--- src/rtl/glb_dma_hdr_queue_pkg.sv ---
// Shared types and field offsets for the GLB DMA header queue.
// Slot fields are held at 32 bits; the top masks writes to the live widths.
package glb_dma_hdr_queue_pkg;

  localparam int SLOT_FIELD_W = 32;
  localparam int DONE_CNT_W   = 8;

  typedef struct packed {
    logic                    valid;
    logic [SLOT_FIELD_W-1:0] start_addr;
    logic [SLOT_FIELD_W-1:0] num_words;
  } dma_hdr_slot_t;

  localparam logic [1:0] FIELD_VALIDATE = 2'd0;
  localparam logic [1:0] FIELD_START    = 2'd1;
  localparam logic [1:0] FIELD_NUM      = 2'd2;
  localparam logic [1:0] FIELD_STATUS   = 2'd3;

endpackage

--- src/rtl/glb_dma_hdr_pio_dec.sv ---
// PIO decode: registered ack/nack/read data, combinational write strobe.
// Ports: PIO request in, slot state in, read/ack/nack out, write strobe out.
module glb_dma_hdr_pio_dec
  import glb_dma_hdr_queue_pkg::*;
#(
  parameter int QUEUE_DEPTH    = 4,
  parameter int DATA_WIDTH     = 32,
  parameter int REG_ADDR_WIDTH = 6,
  localparam int IW = $clog2(QUEUE_DEPTH)
) (
  input  logic                      clk,
  input  logic                      reset,
  input  logic                      wr,
  input  logic                      rd,
  input  logic [REG_ADDR_WIDTH-1:0] addr,
  input  dma_hdr_slot_t             slots [QUEUE_DEPTH],
  input  logic [IW-1:0]             head_idx,
  input  logic [DONE_CNT_W-1:0]     done_cnt,
  output logic [DATA_WIDTH-1:0]     read_data,
  output logic                      ack,
  output logic                      nack,
  output logic                      wr_en,
  output logic [IW-1:0]             wr_slot,
  output logic [1:0]                wr_field
);

  logic [REG_ADDR_WIDTH-3:0] slot_sel;
  logic [IW-1:0]             idx;
  logic [1:0]                field;
  logic                      in_range;
  logic                      locked;
  logic                      bad;
  logic                      req;
  dma_hdr_slot_t             sel;
  logic [DATA_WIDTH-1:0]     rd_val;

  always_comb begin
    slot_sel = addr[REG_ADDR_WIDTH-1:2];
    field    = addr[1:0];
    idx      = slot_sel[IW-1:0];
    in_range = 32'(slot_sel) < QUEUE_DEPTH;
    sel      = slots[idx];
    // armed headers are locked against address/length edits
    locked   = sel.valid &&
               (field == FIELD_START || field == FIELD_NUM);
    req      = wr || rd;
    bad      = (wr && rd) || !in_range ||
               (wr && (field == FIELD_STATUS || locked));
    wr_en    = wr && !bad;
    wr_slot  = idx;
    wr_field = field;
    rd_val   = '0;
    unique case (1'b1)
      field == FIELD_VALIDATE:
        rd_val = DATA_WIDTH'(sel.valid);
      field == FIELD_START:
        rd_val = DATA_WIDTH'(sel.start_addr);
      field == FIELD_NUM:
        rd_val = DATA_WIDTH'(sel.num_words);
      field == FIELD_STATUS:
        rd_val = DATA_WIDTH'({done_cnt, 6'b0,
                              idx == head_idx, sel.valid});
    endcase
  end

  always_ff @(posedge clk or posedge reset) begin
    if (reset) begin
      ack       <= 1'b0;
      nack      <= 1'b0;
      read_data <= '0;
    end else begin
      ack       <= req && !bad;
      nack      <= req && bad;
      read_data <= (rd && !bad) ? rd_val : '0;
    end
  end

endmodule

--- src/rtl/glb_dma_hdr_queue.sv ---
// Ring of DMA header slots programmed over PIO, presented head-first.
// Ports: PIO bus, flush, head header out, hdr_done in, head_idx/num_pending out.
module glb_dma_hdr_queue
  import glb_dma_hdr_queue_pkg::*;
#(
  parameter int QUEUE_DEPTH     = 4,
  parameter int ADDR_WIDTH      = 19,
  parameter int NUM_WORDS_WIDTH = 16,
  parameter int DATA_WIDTH      = 32,
  parameter int REG_ADDR_WIDTH  = 6,
  localparam int IW = $clog2(QUEUE_DEPTH)
) (
  input  logic                       clk,
  input  logic                       reset,
  input  logic                       h2d_pio_dec_write,
  input  logic                       h2d_pio_dec_read,
  input  logic [REG_ADDR_WIDTH-1:0]  h2d_pio_dec_address,
  input  logic [DATA_WIDTH-1:0]      h2d_pio_dec_write_data,
  output logic [DATA_WIDTH-1:0]      d2h_dec_pio_read_data,
  output logic                       d2h_dec_pio_ack,
  output logic                       d2h_dec_pio_nack,
  input  logic                       flush,
  output logic                       hdr_valid,
  output logic [ADDR_WIDTH-1:0]      hdr_start_addr,
  output logic [NUM_WORDS_WIDTH-1:0] hdr_num_words,
  input  logic                       hdr_done,
  output logic [IW-1:0]              head_idx,
  output logic [IW:0]                num_pending
);

  dma_hdr_slot_t         slots [QUEUE_DEPTH];
  dma_hdr_slot_t         head_slot;
  logic [DONE_CNT_W-1:0] done_cnt;
  logic                  wr_en;
  logic [IW-1:0]         wr_slot;
  logic [1:0]            wr_field;
  logic                  done_eff;
  logic [QUEUE_DEPTH-1:0] nxt_valid;
  logic [IW:0]           nxt_pending;

  glb_dma_hdr_pio_dec #(
    .QUEUE_DEPTH    (QUEUE_DEPTH),
    .DATA_WIDTH     (DATA_WIDTH),
    .REG_ADDR_WIDTH (REG_ADDR_WIDTH)
  ) u_pio_dec (
    .clk       (clk),
    .reset     (reset),
    .wr        (h2d_pio_dec_write),
    .rd        (h2d_pio_dec_read),
    .addr      (h2d_pio_dec_address),
    .slots     (slots),
    .head_idx  (head_idx),
    .done_cnt  (done_cnt),
    .read_data (d2h_dec_pio_read_data),
    .ack       (d2h_dec_pio_ack),
    .nack      (d2h_dec_pio_nack),
    .wr_en     (wr_en),
    .wr_slot   (wr_slot),
    .wr_field  (wr_field)
  );

  assign head_slot      = slots[head_idx];
  assign hdr_valid      = head_slot.valid;
  assign hdr_start_addr = head_slot.start_addr[ADDR_WIDTH-1:0];
  assign hdr_num_words  = head_slot.num_words[NUM_WORDS_WIDTH-1:0];
  assign done_eff       = hdr_done && head_slot.valid;

  // host validate write is applied after the completion clear,
  // so a same-cycle re-arm of the head slot wins
  always_comb begin
    nxt_valid   = '0;
    nxt_pending = '0;
    for (int i = 0; i < QUEUE_DEPTH; i++) begin
      nxt_valid[i] = slots[i].valid;
      if (done_eff && IW'(i) == head_idx)
        nxt_valid[i] = 1'b0;
      if (wr_en && wr_field == FIELD_VALIDATE &&
          wr_slot == IW'(i))
        nxt_valid[i] = h2d_pio_dec_write_data[0];
    end
    if (flush)
      nxt_valid = '0;
    for (int i = 0; i < QUEUE_DEPTH; i++)
      nxt_pending = nxt_pending + (IW+1)'(nxt_valid[i]);
  end

  always_ff @(posedge clk or posedge reset) begin
    if (reset) begin
      for (int i = 0; i < QUEUE_DEPTH; i++)
        slots[i] <= '0;
      head_idx    <= '0;
      num_pending <= '0;
      done_cnt    <= '0;
    end else begin
      for (int i = 0; i < QUEUE_DEPTH; i++) begin
        slots[i].valid <= nxt_valid[i];
        if (wr_en && wr_slot == IW'(i)) begin
          if (wr_field == FIELD_START)
            slots[i].start_addr <= SLOT_FIELD_W'(
              h2d_pio_dec_write_data[ADDR_WIDTH-1:0]);
          if (wr_field == FIELD_NUM)
            slots[i].num_words <= SLOT_FIELD_W'(
              h2d_pio_dec_write_data[NUM_WORDS_WIDTH-1:0]);
        end
      end
      num_pending <= nxt_pending;
      if (flush)
        head_idx <= '0;
      else if (done_eff)
        head_idx <= head_idx + 1'b1;
      if (done_eff && !flush)
        done_cnt <= done_cnt + 1'b1;
    end
  end

endmodule

--- config.mk ---
export PLATFORM = asap7
export DESIGN_NAME = glb_dma_hdr_queue
export DESIGN_NICKNAME = d
export VERILOG_FILES = /design/src/rtl/glb_dma_hdr_queue_pkg.sv /design/src/rtl/glb_dma_hdr_pio_dec.sv /design/src/rtl/glb_dma_hdr_queue.sv
export SDC_FILE = /design/constraint.sdc
export NUM_CORES = 1
export LEC_CHECK = 0
export BUFFER_PORTS_ARGS = -buffer_cell BUFx3_ASAP7_75t_R
export CORE_ASPECT_RATIO = 0.75
export CORE_UTILIZATION = 65
export CORNER = TC
export CTS_BUF_LIST = BUFx8_ASAP7_75t_R BUFx16f_ASAP7_75t_R
export DETAILED_ROUTE_END_ITERATION = 6
export HOLD_SLACK_MARGIN = 6.0
export PLACE_DENSITY = 0.95
export SLEW_MARGIN = 20
export SYNTH_ARGS = -nofsm -noshare
export SYNTH_HDL_FRONTEND = slang
export SYNTH_SLANG_ARGS = --single-unit
--- constraint.sdc ---
# times in ps, capacitances in fF
create_clock -name clk -period 1342 [get_ports clk]
set_input_delay 335.5 -clock clk [delete_from_list [all_inputs] [get_ports clk]]
set_output_delay 335.5 -clock clk [all_outputs]
set_load 5 [all_outputs]
Word-level counts from Yosys, hierarchy flattened --
Index checks and enable logic that the tools add are counted.
Storage, ports and cells: logic and storage cells 99, output and inout port bits 75, register bits after elaboration 191, input bits 44
Cells by class: add/subtract/negate cells 5, mux-type cells 19, reduce and logical (&&, ||, !) cells 42, bitwise operators 2, equal/unequal tests 10, $lt $le $gt $ge 3
Operator list (number):
- 65-bit binary-select mux with 2-bit select | 2
- 65-bit 2-to-1 mux | 4
- 32-bit case mux with 4 select lines | 1
- 32-bit 2-to-1 mux | 1
- 1-bit logical AND | 22
- 2-bit AND reduction | 8
- 8-bit by 1-bit adder with 8-bit output, second input constant | 1
- 2-bit equality test, second input constant | 4
- 1-bit 2-to-1 mux | 8
- 3-bit >= comparator, second input constant | 2
- 2-bit logical NOT | 3
- 2-bit NOT with 3-bit output | 2
- 1-bit logical OR | 5
- 2-bit by 1-bit equality test with 1-bit output, second input constant | 2
- 2-bit equality test, first input constant | 2
- 4-bit by 3-bit less-than comparator with 1-bit output, second input constant | 1
- 2-bit 2-to-1 mux | 2
- 4-bit 2-to-1 mux | 1
- 2-bit by 1-bit adder with 3-bit output | 1
- 3-bit by 1-bit adder with 3-bit output | 1
- 1-bit logical NOT | 3
- 1-bit by 1-bit adder with 2-bit output | 1
- 2-bit by 1-bit adder with 2-bit output, second input constant | 1
- 1-bit by 2-bit equality test with 1-bit output, first input constant | 1
- other kinds (2) | 2

Depth between registers and ports, before layout --
Gate-level depths: netlist (run 1).
word-level depth 17, gate-level depth with buffers 9, depth with buffers taken out 7

Modules after synthesis --
A second synthesis (run 1) with hierarchy kept.
Second synthesis, totals: cell total of the unflattened synthesis 1550, area total of the unflattened synthesis 188.651 sq um
Modules (own cells, without submodules):
- glb_dma_hdr_queue | sequential area each 59.516 sq um, times used 1, area each 122.793 sq um, cells an instance 907
- glb_dma_hdr_pio_dec | sequential area each 12.889 sq um, times used 1, area each 65.858 sq um, cells an instance 643

Least setup slack after synthesis (run 1) --
OpenSTA, ideal clock, no wires.
path type input to register, start in h2d_pio_dec_address[5], end reg num_pending[1], arrival time 653.9 ps, path slack 680.1 ps, stages 9, library setup time 8.0 ps, buffers on the path 2, data required time 1334.0 ps, cell sequence OR2x2 > BUFx3 > OR5x1 > BUFx2 > OR3x1 > AND3x1 > FAx1 > OR3x1 > AND2x2
On the way: cells in the longest elaborated chain, start to end 13
Ends and longest elaborated chain:
- start, declared | line glb_dma_hdr_queue.sv:17 | input logic [REG_ADDR_WIDTH-1:0] h2d_pio_dec_address,
- 4-bit by 3-bit less-than comparator with 1-bit output | line glb_dma_hdr_pio_dec.sv:41 | in_range = 32'(slot_sel) < QUEUE_DEPTH;
- 1-bit logical NOT | line glb_dma_hdr_pio_dec.sv:47 | bad = (wr && rd) || !in_range ||
- 1-bit logical OR (2 in a row) | line glb_dma_hdr_pio_dec.sv:47
- 1-bit logical NOT | line glb_dma_hdr_pio_dec.sv:49 | wr_en = wr && !bad;
- 1-bit logical AND | line glb_dma_hdr_pio_dec.sv:49
- 1-bit logical AND (2 in a row) | line glb_dma_hdr_queue.sv:77 | if (wr_en && wr_field == FIELD_VALIDATE &&
- 1-bit 2-to-1 mux | line glb_dma_hdr_queue.sv:77
- 4-bit 2-to-1 mux | line glb_dma_hdr_queue.sv:81 | if (flush)
- named net nxt_valid[1] | line glb_dma_hdr_queue.sv:38 | logic [QUEUE_DEPTH-1:0] nxt_valid;
- 1-bit by 1-bit adder with 2-bit output | line glb_dma_hdr_queue.sv:84 | nxt_pending = nxt_pending + (IW+1)'(nxt_valid[i]);
- 2-bit by 1-bit adder with 3-bit output | line glb_dma_hdr_queue.sv:84
- 3-bit by 1-bit adder with 3-bit output | line glb_dma_hdr_queue.sv:84
- named net nxt_pending[1] | line glb_dma_hdr_queue.sv:39 | logic [IW:0] nxt_pending;
- end signal, assigned | line glb_dma_hdr_queue.sv:106 | num_pending <= nxt_pending;
- end, declared | line glb_dma_hdr_queue.sv:28 | output logic [IW:0] num_pending
The timed path passes the listed nets, and every way through them passes these cells. A chain may end at the register's enable or synchronous reset.

Worst setup path in the final report (run 1) --
start reg head_idx[0], end out hdr_num_words[0]
On the way: cells in the longest elaborated chain, start to end 4
Ends and longest elaborated chain:
- start, declared | line glb_dma_hdr_queue.sv:27 | output logic [IW-1:0] head_idx,
- start signal, assigned | line glb_dma_hdr_queue.sv:110 | head_idx <= head_idx + 1'b1;
- 2-bit NOT with 3-bit output (implied by the code) | line glb_dma_hdr_queue.sv:62 | assign head_slot = slots[head_idx];
- 65-bit binary-select mux with 2-bit select | line glb_dma_hdr_queue.sv:62
- 65-bit 2-to-1 mux (implied by the code) (2 in a row) | line glb_dma_hdr_queue.sv:62
- end, declared | line glb_dma_hdr_queue.sv:25 | output logic [NUM_WORDS_WIDTH-1:0] hdr_num_words,
Every way passes these cells. The select of a mux whose other input is x is not followed.

==> summary.md, run 1 <==
| Metric | Value |
|---|---|
| Status | `completed` |
| Xor/xnor cell area share of the yosys netlist | `0.01141` |
| WS Path Type | `reg2out` |
| Hold depth | `2` |
| Library cells used by synthesis | `31` |
| Overflow left after global routing | `0` |
| Total CTS buffers | `17` |
| Mapped cell area | `154.6 sq um` |
| Area contributors post-synth | `DFFASRHQNx1 (44%), NAND2x1 (12%), OA21x2 (10%)` |
| Max-cap viol count | `0` |
| Hold_buf cts | `0` |
| Fin Hold WS | `70.52 ps` |
| Post-route ant nets | `0` |
| CTS tree | `built` |
| Final setup viols | `0` |
| Sink Count | `178` |
| Ys async rst share | `1.000` |
| Post-layout util | `0.7439` |
| Largest net degree at the start of global routing | `121` |
| Initial Util | `0.6578` |
| Max_slew headroom | `0.1575` |
| Most frequent cells in the layout | `NAND2x1 (204), DFFASRHQNx1 (178), TIEHIx1 (178), OA21x2 (152), INVx1 (120)` |
| Syn_area_per_cell | `0.1331 sq um` |
| Yosys Warn Count | `1` |
| Worst slack, placed | `579.3 ps` |
| Fin. Hold Viols | `0` |
| Largest family of logic cells by synthesized area | `compound AO/OA/AOI/OAI gates` |
| Core ar. | `235.0 sq um` |
| First-pass GRT wire length | `5432 um` |
| Via density per instance | `7.799` |
| Vias in the first global route | `10410` |
| CTS root buf | `BUFx8` |
| Required time of the critical path | `1007 ps` |
| Compound-Gate Fraction of Synth Area | `0.2535` |
| Layout cell share with drive strength beyond 1 | `0.3009` |
| Leading cell type in the layout, fill and taps excluded | `NAND2x1` |
| WL final | `3533 um` |
| Worst Setup SP | `head_idx[0]` |
| Fmax | `1.180 GHz` |
| Primary FF master, synth | `DFFASRHQNx1` |
| Worst-path clk slew | `16 ps` |
| Crit path arrival time | `512 ps` |
| Pre-antenna DRT Iters | `4` |
| Via count | `11570` |
| RSZ-0062 raised after global routing | `false` |
| Measured slew at the worst slew-check pin | `269.6 ps` |
| Sum of negative setup slack | `0 ps` |
| Longest Clk Path Bufs | `2` |
| Pins Over Slew Limit | `0` |
| Register area share after synthesis | `0.4364` |
| Post-synthesis simple-gate area fraction | `0.2104` |
| R2r setup slk | `769 ps` |
| Reg2reg end | `num_pending[1]` |
| Post-Route Skew | `7.228 ps` |
| Tot Pwr | `0.3815 mW` |
| Synth Instances | `1162` |
| First DRT Iteration DRCs | `275` |
| Post-synth top area share | `0.4364` |
| Register bit count reported by yosys | `178` |
| Total power density per cell area | `2182 nW/um^2` |
| Cell taking the most area after synthesis | `DFFASRHQNx1` |
| CP max FO | `120` |
| H-tree levels | `4` |
| CP Capture Type | `output pin` |
| Final net count | `1418` |
| CP startpoint kind | `flop` |
| Hold Crit Start | `slots[3]` |
| Post-DP HPWL | `2193 um` |
| Post-synthesis adder-cell area fraction | `0.001320` |
| DRC viols | `0` |
| Setup ws final | `494.4 ps` |
| Post-CTS Setup Inserts | `0` |
| DR WL/cell | `2.381 um` |
| HP Class | `reg2reg` |
| Std-Cell Rows | `49` |
| Tcrit/Tclk final | `0.6316` |
| DIE WIDTH | `19.81 um` |
| P&R area growth vs syn | `13.08%` |
| Post-CTS sizing | `0` |
| I/O pin count | `119` |
| Port Buffers | `92` |
| Minimum clock period | `847.6 ps` |
| R2R depth | `9` |
| Hold Path End | `slots[3]` |
| Ant diodes | `0` |
| Die height | `15.36 um` |
| Routability cong. | `0.5738` |
| DIE AREA | `304.2 sq um` |
| Critical R2R Launch | `head_idx[0]` |
| Leak | `148.0 nW` |
| Skew-Pair Late Insertion Delay | `80 ps` |
| VDD IR max | `0.001324 V` |
| GRT Total Usage | `0.1435` |
[area by class of cell]
| type | count | area, sq um |
|---|---|---|
| inverters | 120 | 5.293 |
| flip-flops and latches | 178 | 67.48 |
| clock buffers | 17 | 5.307 |
| repair buffers | 104 | 9.346 |
| fillers | 1068 | 60.20 |
| multi-input cells | 761 | 73.69 |
| well taps | 98 | 2.858 |
| clock inverters | 15 | 2.522 |
| tie cells | 191 | 8.354 |
[cells in the mapped netlist, drive strengths merged (3+ instances only)]
cell and instances:
INV 120, XOR2 4, OR4 4, AO21 116, OA21 152, OA211 90
AO32 14, AND3 12, BUF 101, OR3 60, OAI22 3, NOR2 63
AND2 14, DFFASRHQN 178, OR5 3, AO211 3, XNOR2 7, NAND2 204
OR2 8
[flip-flops by register name, indices dropped and copies added, names as in the netlist]
| name | count |
|---|---|
| slots | 144 |
| head_idx | 2 |
| num_pending | 3 |
| u_pio_dec.read_data | 19 |
| done_cnt | 8 |
| u_pio_dec.ack | 1 |
| u_pio_dec.nack | 1 |
[critical path, cell delays in order, from the launching register on]
cell,delay [ps]
DFFASRHQNx1,61
BUFx10,48
INVx1,103
BUFx3,64
NAND2x1,14
OA211x2,36
AO21x1,27
BUFx3,27
[logic make-up after synthesis]
logic type,Yosys count
AOI/OAI and AO/OA,380
and+or+nand+nor,369
buffers and inverters,221
DFF,178
xor gates and xnor gates,11
other,2
adders and majority gates,1
[stage by stage]
step / instances / instance area [sq um]
final: 1484 / 174.8
after global routing: 1484 / 174.8
after CTS: 1484 / 174.8
after detailed placement: 1452 / 167.0
after global placement: 1452 / 167.0
after floorplan: 1351 / 162.9
[metal layers]
metal  track usage  wire length, um  vias to the layer above  share of wire
M5         0.02891               90                        0          0.025
M2          0.3291              973                     6168           0.28
M6               0                0                        0              0
M1               -                -                     4100              -
M7               0                0                        -              0
M4         0.04788              714                      111           0.20
M3          0.2973             1755                     1195           0.50
[how the worst max path moves through the flow]
stage | to | slack (ps) | cells past startpoint
6_report | hdr_num_words[0] | 494 | 7
5_1_grt | hdr_start_addr[9] | 485 | 7
4_1_cts | hdr_start_addr[1] | 534 | 7
3_5_place_dp | slots[244] | 579 | 7
3_3_place_gp | slots[240] | 586 | 7
2_1_floorplan | done_cnt[0] | 521 | 1
[power breakdown]
group / switching, mW / internal, mW / total [mW]
clock: 0.0736 / 0.0908 / 0.164
combinational: 0.0382 / 0.0317 / 0.0700
sequential: 0.00976 / 0.137 / 0.147
total: 0.122 / 0.260 / 0.381
No activity file was read; power rests on OpenSTA's default activity.
==> run 2, diff against run 1 <==
CORE_UTILIZATION = 60   (was 65)
PLACE_DENSITY = 0.9   (was 0.95)
clock period = 875 ps   (was 1342 ps; I/O delays follow)
==> run 2 against run 1 <==
Against the previous run:
- total power is 52% higher
- via count grew 0.35%
- final area shrank 0.35%
- non-clock buffer count grew 2
- flip-flop and latch count did not move
- clock skew increased by 2.4 ps
- sequential power is 54% higher
- critical endpoint is now slots[235]
- largest power group unchanged
==> summary.md, run 2 (synthesis gave the netlist of run 1 again) <==
| Metric | Value |
|---|---|
| Core ar. | `254.3 sq um (+8.2%)` |
| CTS tree | `built` |
| Max_slew headroom | `0.1614 (+0.003854)` |
| Std-Cell Rows | `51 (+4.1%)` |
| Crit path arrival time | `682 ps (+170 ps)` |
| Leak | `149.1 nW (+0.75%)` |
| Status | `completed` |
| HP Class | `reg2reg` |
| Hold depth | `2 (unchanged)` |
| Initial Util | `0.6080 (-0.04982)` |
| CP max FO | `41 (-66%)` |
| Port Buffers | `92 (unchanged)` |
| Layout cell share with drive strength beyond 1 | `0.3026 (+0.001728)` |
| Largest regs | `slots (144), u_pio_dec.read_data (19), done_cnt (8)` |
| Final net count | `1420 (+0.14%)` |
| Via density per instance | `7.795 (about the same)` |
| GRT Total Usage | `0.1313 (-0.01222)` |
| Routability cong. | `0.5485 (-4.4%)` |
| Minimum clock period | `629.8 ps` |
| Skew-Pair Late Insertion Delay | `82 ps (+2 ps)` |
| First-pass GRT wire length | `5380 um (-0.96%)` |
| Worst slack, placed | `187.3 ps (-392.0 ps)` |
| Sink Count | `178 (unchanged)` |
| DR WL/cell | `2.374 um (-0.29%)` |
| WL final | `3537 um (+0.11%)` |
| Leading cell type in the layout, fill and taps excluded | `NAND2x1` |
| Total power density per cell area | `3325 nW/um^2 (+52%)` |
| R2R depth | `9 (unchanged)` |
| Largest reg by FF count | `slots` |
| Measured slew at the worst slew-check pin | `268.4 ps (-1.233 ps)` |
| First DRT Iteration DRCs | `373 (+36%)` |
| Pins Over Slew Limit | `0 (unchanged)` |
| Post-DP HPWL | `2201 um (+0.36%)` |
| CP Capture Type | `flop` |
| Non-filler cells, final | `1490 (+0.40%)` |
| Post-route ant nets | `0 (unchanged)` |
| Tcrit/Tclk final | `0.7198` |
| Final setup viols | `0 (unchanged)` |
| Largest net degree at the start of global routing | `121 (unchanged)` |
| Fillers | `1260 (+18%)` |
| Fmax | `1.588 GHz` |
| Total CTS buffers | `17 (unchanged)` |
| Worst-path clk slew | `13 ps (-3 ps)` |
| Max reg flops | `144 (unchanged)` |
| Overflow left after global routing | `0 (unchanged)` |
| DRC viols | `0 (unchanged)` |
| CTS root buf | `BUFx8` |
| DIE AREA | `326.6 sq um (+7.3%)` |
| Post-Route Skew | `9.581 ps (+2.353 ps)` |
| Via count | `11610 (+0.35%)` |
| Setup ws final | `245.2 ps (-249.2 ps)` |
| Post-CTS Setup Inserts | `0 (unchanged)` |
| Fin. Hold Viols | `0 (unchanged)` |
| Hold_buf cts | `0 (unchanged)` |
| Required time of the critical path | `927 ps (-79 ps)` |
| Post-CTS sizing | `0 (unchanged)` |
| H-tree levels | `4 (unchanged)` |
| DIE WIDTH | `20.54 um (+3.7%)` |
| WS Path Type | `in2reg` |
| RSZ-0062 raised after global routing | `false` |
| Max-cap viol count | `0 (unchanged)` |
| Die height | `15.90 um (+3.5%)` |
| VDD IR max | `0.001972 V (+49%)` |
| Dpl cells | `1457 (+0.34%)` |
| Vias in the first global route | `10440 (+0.32%)` |
| Pre-antenna DRT Iters | `6 (+2)` |
| Most frequent cells in the layout | `NAND2x1 (204), DFFASRHQNx1 (178), TIEHIx1 (178), OA21x2 (152), INVx1 (119)` |
| P&R area growth vs syn | `12.68%` |
| Longest Clk Path Bufs | `2 (unchanged)` |
| Ant diodes | `0 (unchanged)` |
| Sum of negative setup slack | `0 ps (unchanged)` |
| CP startpoint kind | `input pin` |
| I/O pin count | `119 (unchanged)` |
| Tot Pwr | `0.5793 mW (+52%)` |
[run 2: changes by cell type in the layout (fill, tap and decap cells not counted), sizes merged]
cell	delta
CKINVDC	-5
BUF	+4
INV	+3
[run 2: metrics by stage]
step	hold WS [ps]	area (sq um)	utilization
after floorplan	68.96	162.9	-
after global placement	70.27	167.1	0.6571
after CTS	70.67	173.8	0.6834
after detailed placement	70.58	167.1	0.6571
after global routing	71.96	174.2	0.6851
final	70.48	174.2	0.6851
[run 2: worst paths after layout]
path                                   startpoint        endpoint  slack, ps
max in group asynchronous                   reset       slots[46]        541
min in group asynchronous                   reset      slots[135]        155
min reg2reg                             slots[36]       slots[36]         70
max reg2reg                           head_idx[0]  num_pending[2]        433
max                        h2d_pio_dec_address[3]      slots[235]        245
min                                     slots[36]       slots[36]         70
[run 2: cell type report]
cell class	count	area [sq um]	area share
multi-input combinational	761	73.69	0.4229
sequential	178	67.48	0.3873
timing repair buffer	106	9.754	0.05598
tie	191	8.354	0.04795
clock buffer	19	5.657	0.03247
inverter	120	5.293	0.03038
tap	102	2.974	0.01707
clock inverter	13	1.035	0.005941
[run 2: critical path, cell delays in order]
cell     delay [ps]
BUFx3            56
INVx1            19
BUFx3            53
OA211x2          64
OR3x2            47
OR5x2            99
NOR2x2           65
OA21x2           38
[run 2: power breakdown]
group,switching [mW],total (mW),internal (mW)
Combinational,0.0583,0.107,0.0486
Sequential,0.0150,0.226,0.211
Clock,0.104,0.247,0.143
[run 2: metal layers]
layer	vias to the layer above	GRT usage	routed length (um)
M1	4104	-	-
M2	6282	0.3007	1042
M3	1123	0.2680	1733
M4	105	0.04458	656
M5	0	0.03027	104
M6	0	0	0
M7	-	0	0
==> run 3, diff against run 2 <==
clock period = 610 ps   (was 875 ps; I/O delays follow)
==> run 3 against run 2 <==
Against the previous run:
- clock power is 45% higher
- sequential share of layout area is 0.068 points lower
- global-route usage is 0.19 points lower
- first-iteration DRC count is 7.5% higher
- combinational power is 44% higher
- setup slack worse by 170 ps
- critical path depth is 3 lower
- sequential power is 43% higher
- total power is 44% higher
- critical path type is now reg2out
- largest cell class unchanged
- largest power group unchanged
==> summary.md, run 3 (synthesis gave the netlist of run 1 again) <==
| Metric | Value |
|---|---|
| Status | `completed` |
| Post-Route Skew | `6.227 ps (-3.354 ps)` |
| DIE WIDTH | `20.54 um (unchanged)` |
| Overflow left after global routing | `0 (unchanged)` |
| Most frequent cells in the layout | `NAND2x1 (204), DFFASRHQNx1 (178), TIEHIx1 (178), OA21x2 (152), INVx1 (119)` |
| CTS root buf | `BUFx8` |
| Max-cap viol count | `0 (unchanged)` |
| VDD IR max | `0.003153 V (+60%)` |
| Post-CTS Setup Inserts | `0 (unchanged)` |
| WL final | `3472 um (-1.8%)` |
| DRC viols | `0 (unchanged)` |
| Fin Hold WS | `70.15 ps (-0.3305 ps)` |
| Max reg flops | `144 (unchanged)` |
| Hold Crit Start | `slots[39]` |
| M2 wire length | `1085 um (+4.1%)` |
| Hold Path End | `slots[39]` |
| CTS tree | `built` |
| Post-route ant nets | `0 (unchanged)` |
| CP startpoint kind | `flop` |
| Std-Cell Rows | `51 (unchanged)` |
| Port Buffers | `92 (unchanged)` |
| I/O pin count | `119 (unchanged)` |
| Final net count | `1421 (+0.070%)` |
| DIE AREA | `326.6 sq um (unchanged)` |
| Largest reg by FF count | `slots` |
| Core ar. | `254.3 sq um (unchanged)` |
| Final setup viols | `0 (unchanged)` |
| Leak | `148.1 nW (-0.64%)` |
| First DRT Iteration DRCs | `401 (+7.5%)` |
| Pins Over Slew Limit | `0 (unchanged)` |
| Skew-Pair Late Insertion Delay | `80 ps (-3 ps)` |
| Initial Util | `0.6080 (unchanged)` |
| Die height | `15.90 um (unchanged)` |
| H-tree levels | `4 (unchanged)` |
| R2r setup slk | `182 ps (-251 ps)` |
| Tcrit/Tclk final | `0.8760` |
| Measured slew at the worst slew-check pin | `250.1 ps (-18.23 ps)` |
| Slowest stage delay, CP | `69 ps (-31 ps)` |
| Slowest-stage cell, CP | `BUFx6f` |
| Post-DP HPWL | `2200 um (about the same)` |
| P&R area growth vs syn | `12.88%` |
| Longest Clk Path Bufs | `2 (unchanged)` |
| Placed cell area | `167.3 sq um (+0.15%)` |
| Leading cell type in the layout, fill and taps excluded | `NAND2x1` |
| DR WL/cell | `2.329 um (-1.9%)` |
| Crit path arrival time | `382 ps (-300 ps)` |
| Via count | `11510 (-0.90%)` |
| Total CTS buffers | `17 (unchanged)` |
| M4 WL | `623 um (-5.0%)` |
| Critical R2R Launch | `head_idx[1]` |
| Worst path cell trace | `BUFx6f > NAND2x1 > OA211x2 > AO21x1 > BUFx3` |
| Cell family with most CP delay | `buffers and inverters` |
| Hold depth | `2 (unchanged)` |
| Reg2reg end | `num_pending[1]` |
| WP buf/inv | `2 (-1)` |
| Pre-antenna DRT Iters | `4 (-2)` |
| Sum of negative setup slack | `0 ps (unchanged)` |
| Total power density per cell area | `4787 nW/um^2 (+44%)` |
| Final Cell Area | `174.5 sq um (+0.18%)` |
| GRT Total Usage | `0.1294 (-0.001891)` |
| Via density per instance | `7.720 (-0.96%)` |
| Largest net degree at the start of global routing | `120 (-0.83%)` |
| CP Capture Type | `output pin` |
| Hold_buf cts | `0 (unchanged)` |
| Wire length on M3 | `1673 um (-3.5%)` |
| Max_slew headroom | `0.2183 (+0.05698)` |
| Minimum clock period | `534.4 ps` |
| HP Class | `reg2reg` |
| Worst-path clk slew | `14 ps (about the same)` |
| Vias in the first global route | `10220 (-2.2%)` |
| Ant diodes | `0 (unchanged)` |
| Routability cong. | `0.5734 (+4.5%)` |
| Largest regs | `slots (144), u_pio_dec.read_data (19), done_cnt (8)` |
| Sink Count | `178 (unchanged)` |
| Fin. Hold Viols | `0 (unchanged)` |
| R2R depth | `8 (-1)` |
| Required time of the critical path | `458 ps (-470 ps)` |
| RSZ-0062 raised after global routing | `false` |
| Layout cell share with drive strength beyond 1 | `0.3031 (+0.0005021)` |
| First-pass GRT wire length | `5356 um (-0.45%)` |
| Fmax | `1.871 GHz` |
| Post-CTS sizing | `0 (unchanged)` |
| CP max FO | `119 (+190%)` |
| WS Path Type | `reg2out` |
==> run 3: changes by cell type in the layout (fill, tap and decap cells not counted), sizes merged <==
cell     delta
INV         -1
CKINVDC     +2
==> run 3: power by group <==
| part | leakage (nW) | switching [mW] | internal, mW |
|---|---|---|---|
| Sequential | 32.4 | 0.0216 | 0.302 |
| Combinational | 105 | 0.0836 | 0.0701 |
| Clock | 10.2 | 0.156 | 0.202 |
==> run 3: worst max path at each step <==
| stage | startpoint | to | slack [ps] | cells after the start |
|---|---|---|---|---|
| 2_1_floorplan | h2d_pio_dec_address[5] | num_pending[1] | 131 | 9 |
| 3_3_place_gp | h2d_pio_dec_address[3] | slots[104] | 58 | 7 |
| 3_5_place_dp | h2d_pio_dec_address[3] | slots[102] | 57 | 7 |
| 4_1_cts | head_idx[0] | hdr_start_addr[6] | 100 | 5 |
| 5_1_grt | head_idx[0] | hdr_start_addr[2] | 69 | 5 |
| 6_report | head_idx[0] | hdr_start_addr[2] | 76 | 5 |
==> run 3: layout make-up <==
type | count | area, sq um
clock buffers | 18 | 5.482
clock inverters | 14 | 1.706
fillers | 1217 | 79.77
inverters | 120 | 5.307
multi-input cells | 761 | 73.69
flip-flops and latches | 178 | 67.48
well taps | 102 | 2.974
tie cells | 191 | 8.354
repair buffers | 107 | 9.550
==> run 3: routing by layer <==
metal / global-route usage / up-vias / share of wire
M2: 0.3052 / 6223 / 0.31
M5: 0.02593 / 2 / 0.025
M3: 0.2577 / 1081 / 0.48
M1: - / 4106 / -
M4: 0.04599 / 98 / 0.18
M6: 0 / 0 / 0.00029
M7: 0 / - / 0
==> run 3: worst min-delay path, stage by stage (launching register included) <==
cell	delay (ps)
DFFASRHQNx1	58
NAND2x1	11
OA21x2	16
==> run 3: per-stage QoR <==
stage / std cells / utilization / total power [mW] / setup slack [ps]
6_report: 1491 / 0.6863 / 0.8355 / 75.63
5_1_grt: 1491 / 0.6863 / 0.8532 / 69.31
4_1_cts: 1491 / 0.6863 / 0.8326 / 99.95
3_5_place_dp: 1459 / 0.6581 / 0.4807 / 56.80
3_3_place_gp: 1459 / 0.6581 / 0.4780 / 58.44
2_1_floorplan: 1351 / - / 0.4525 / 131.1
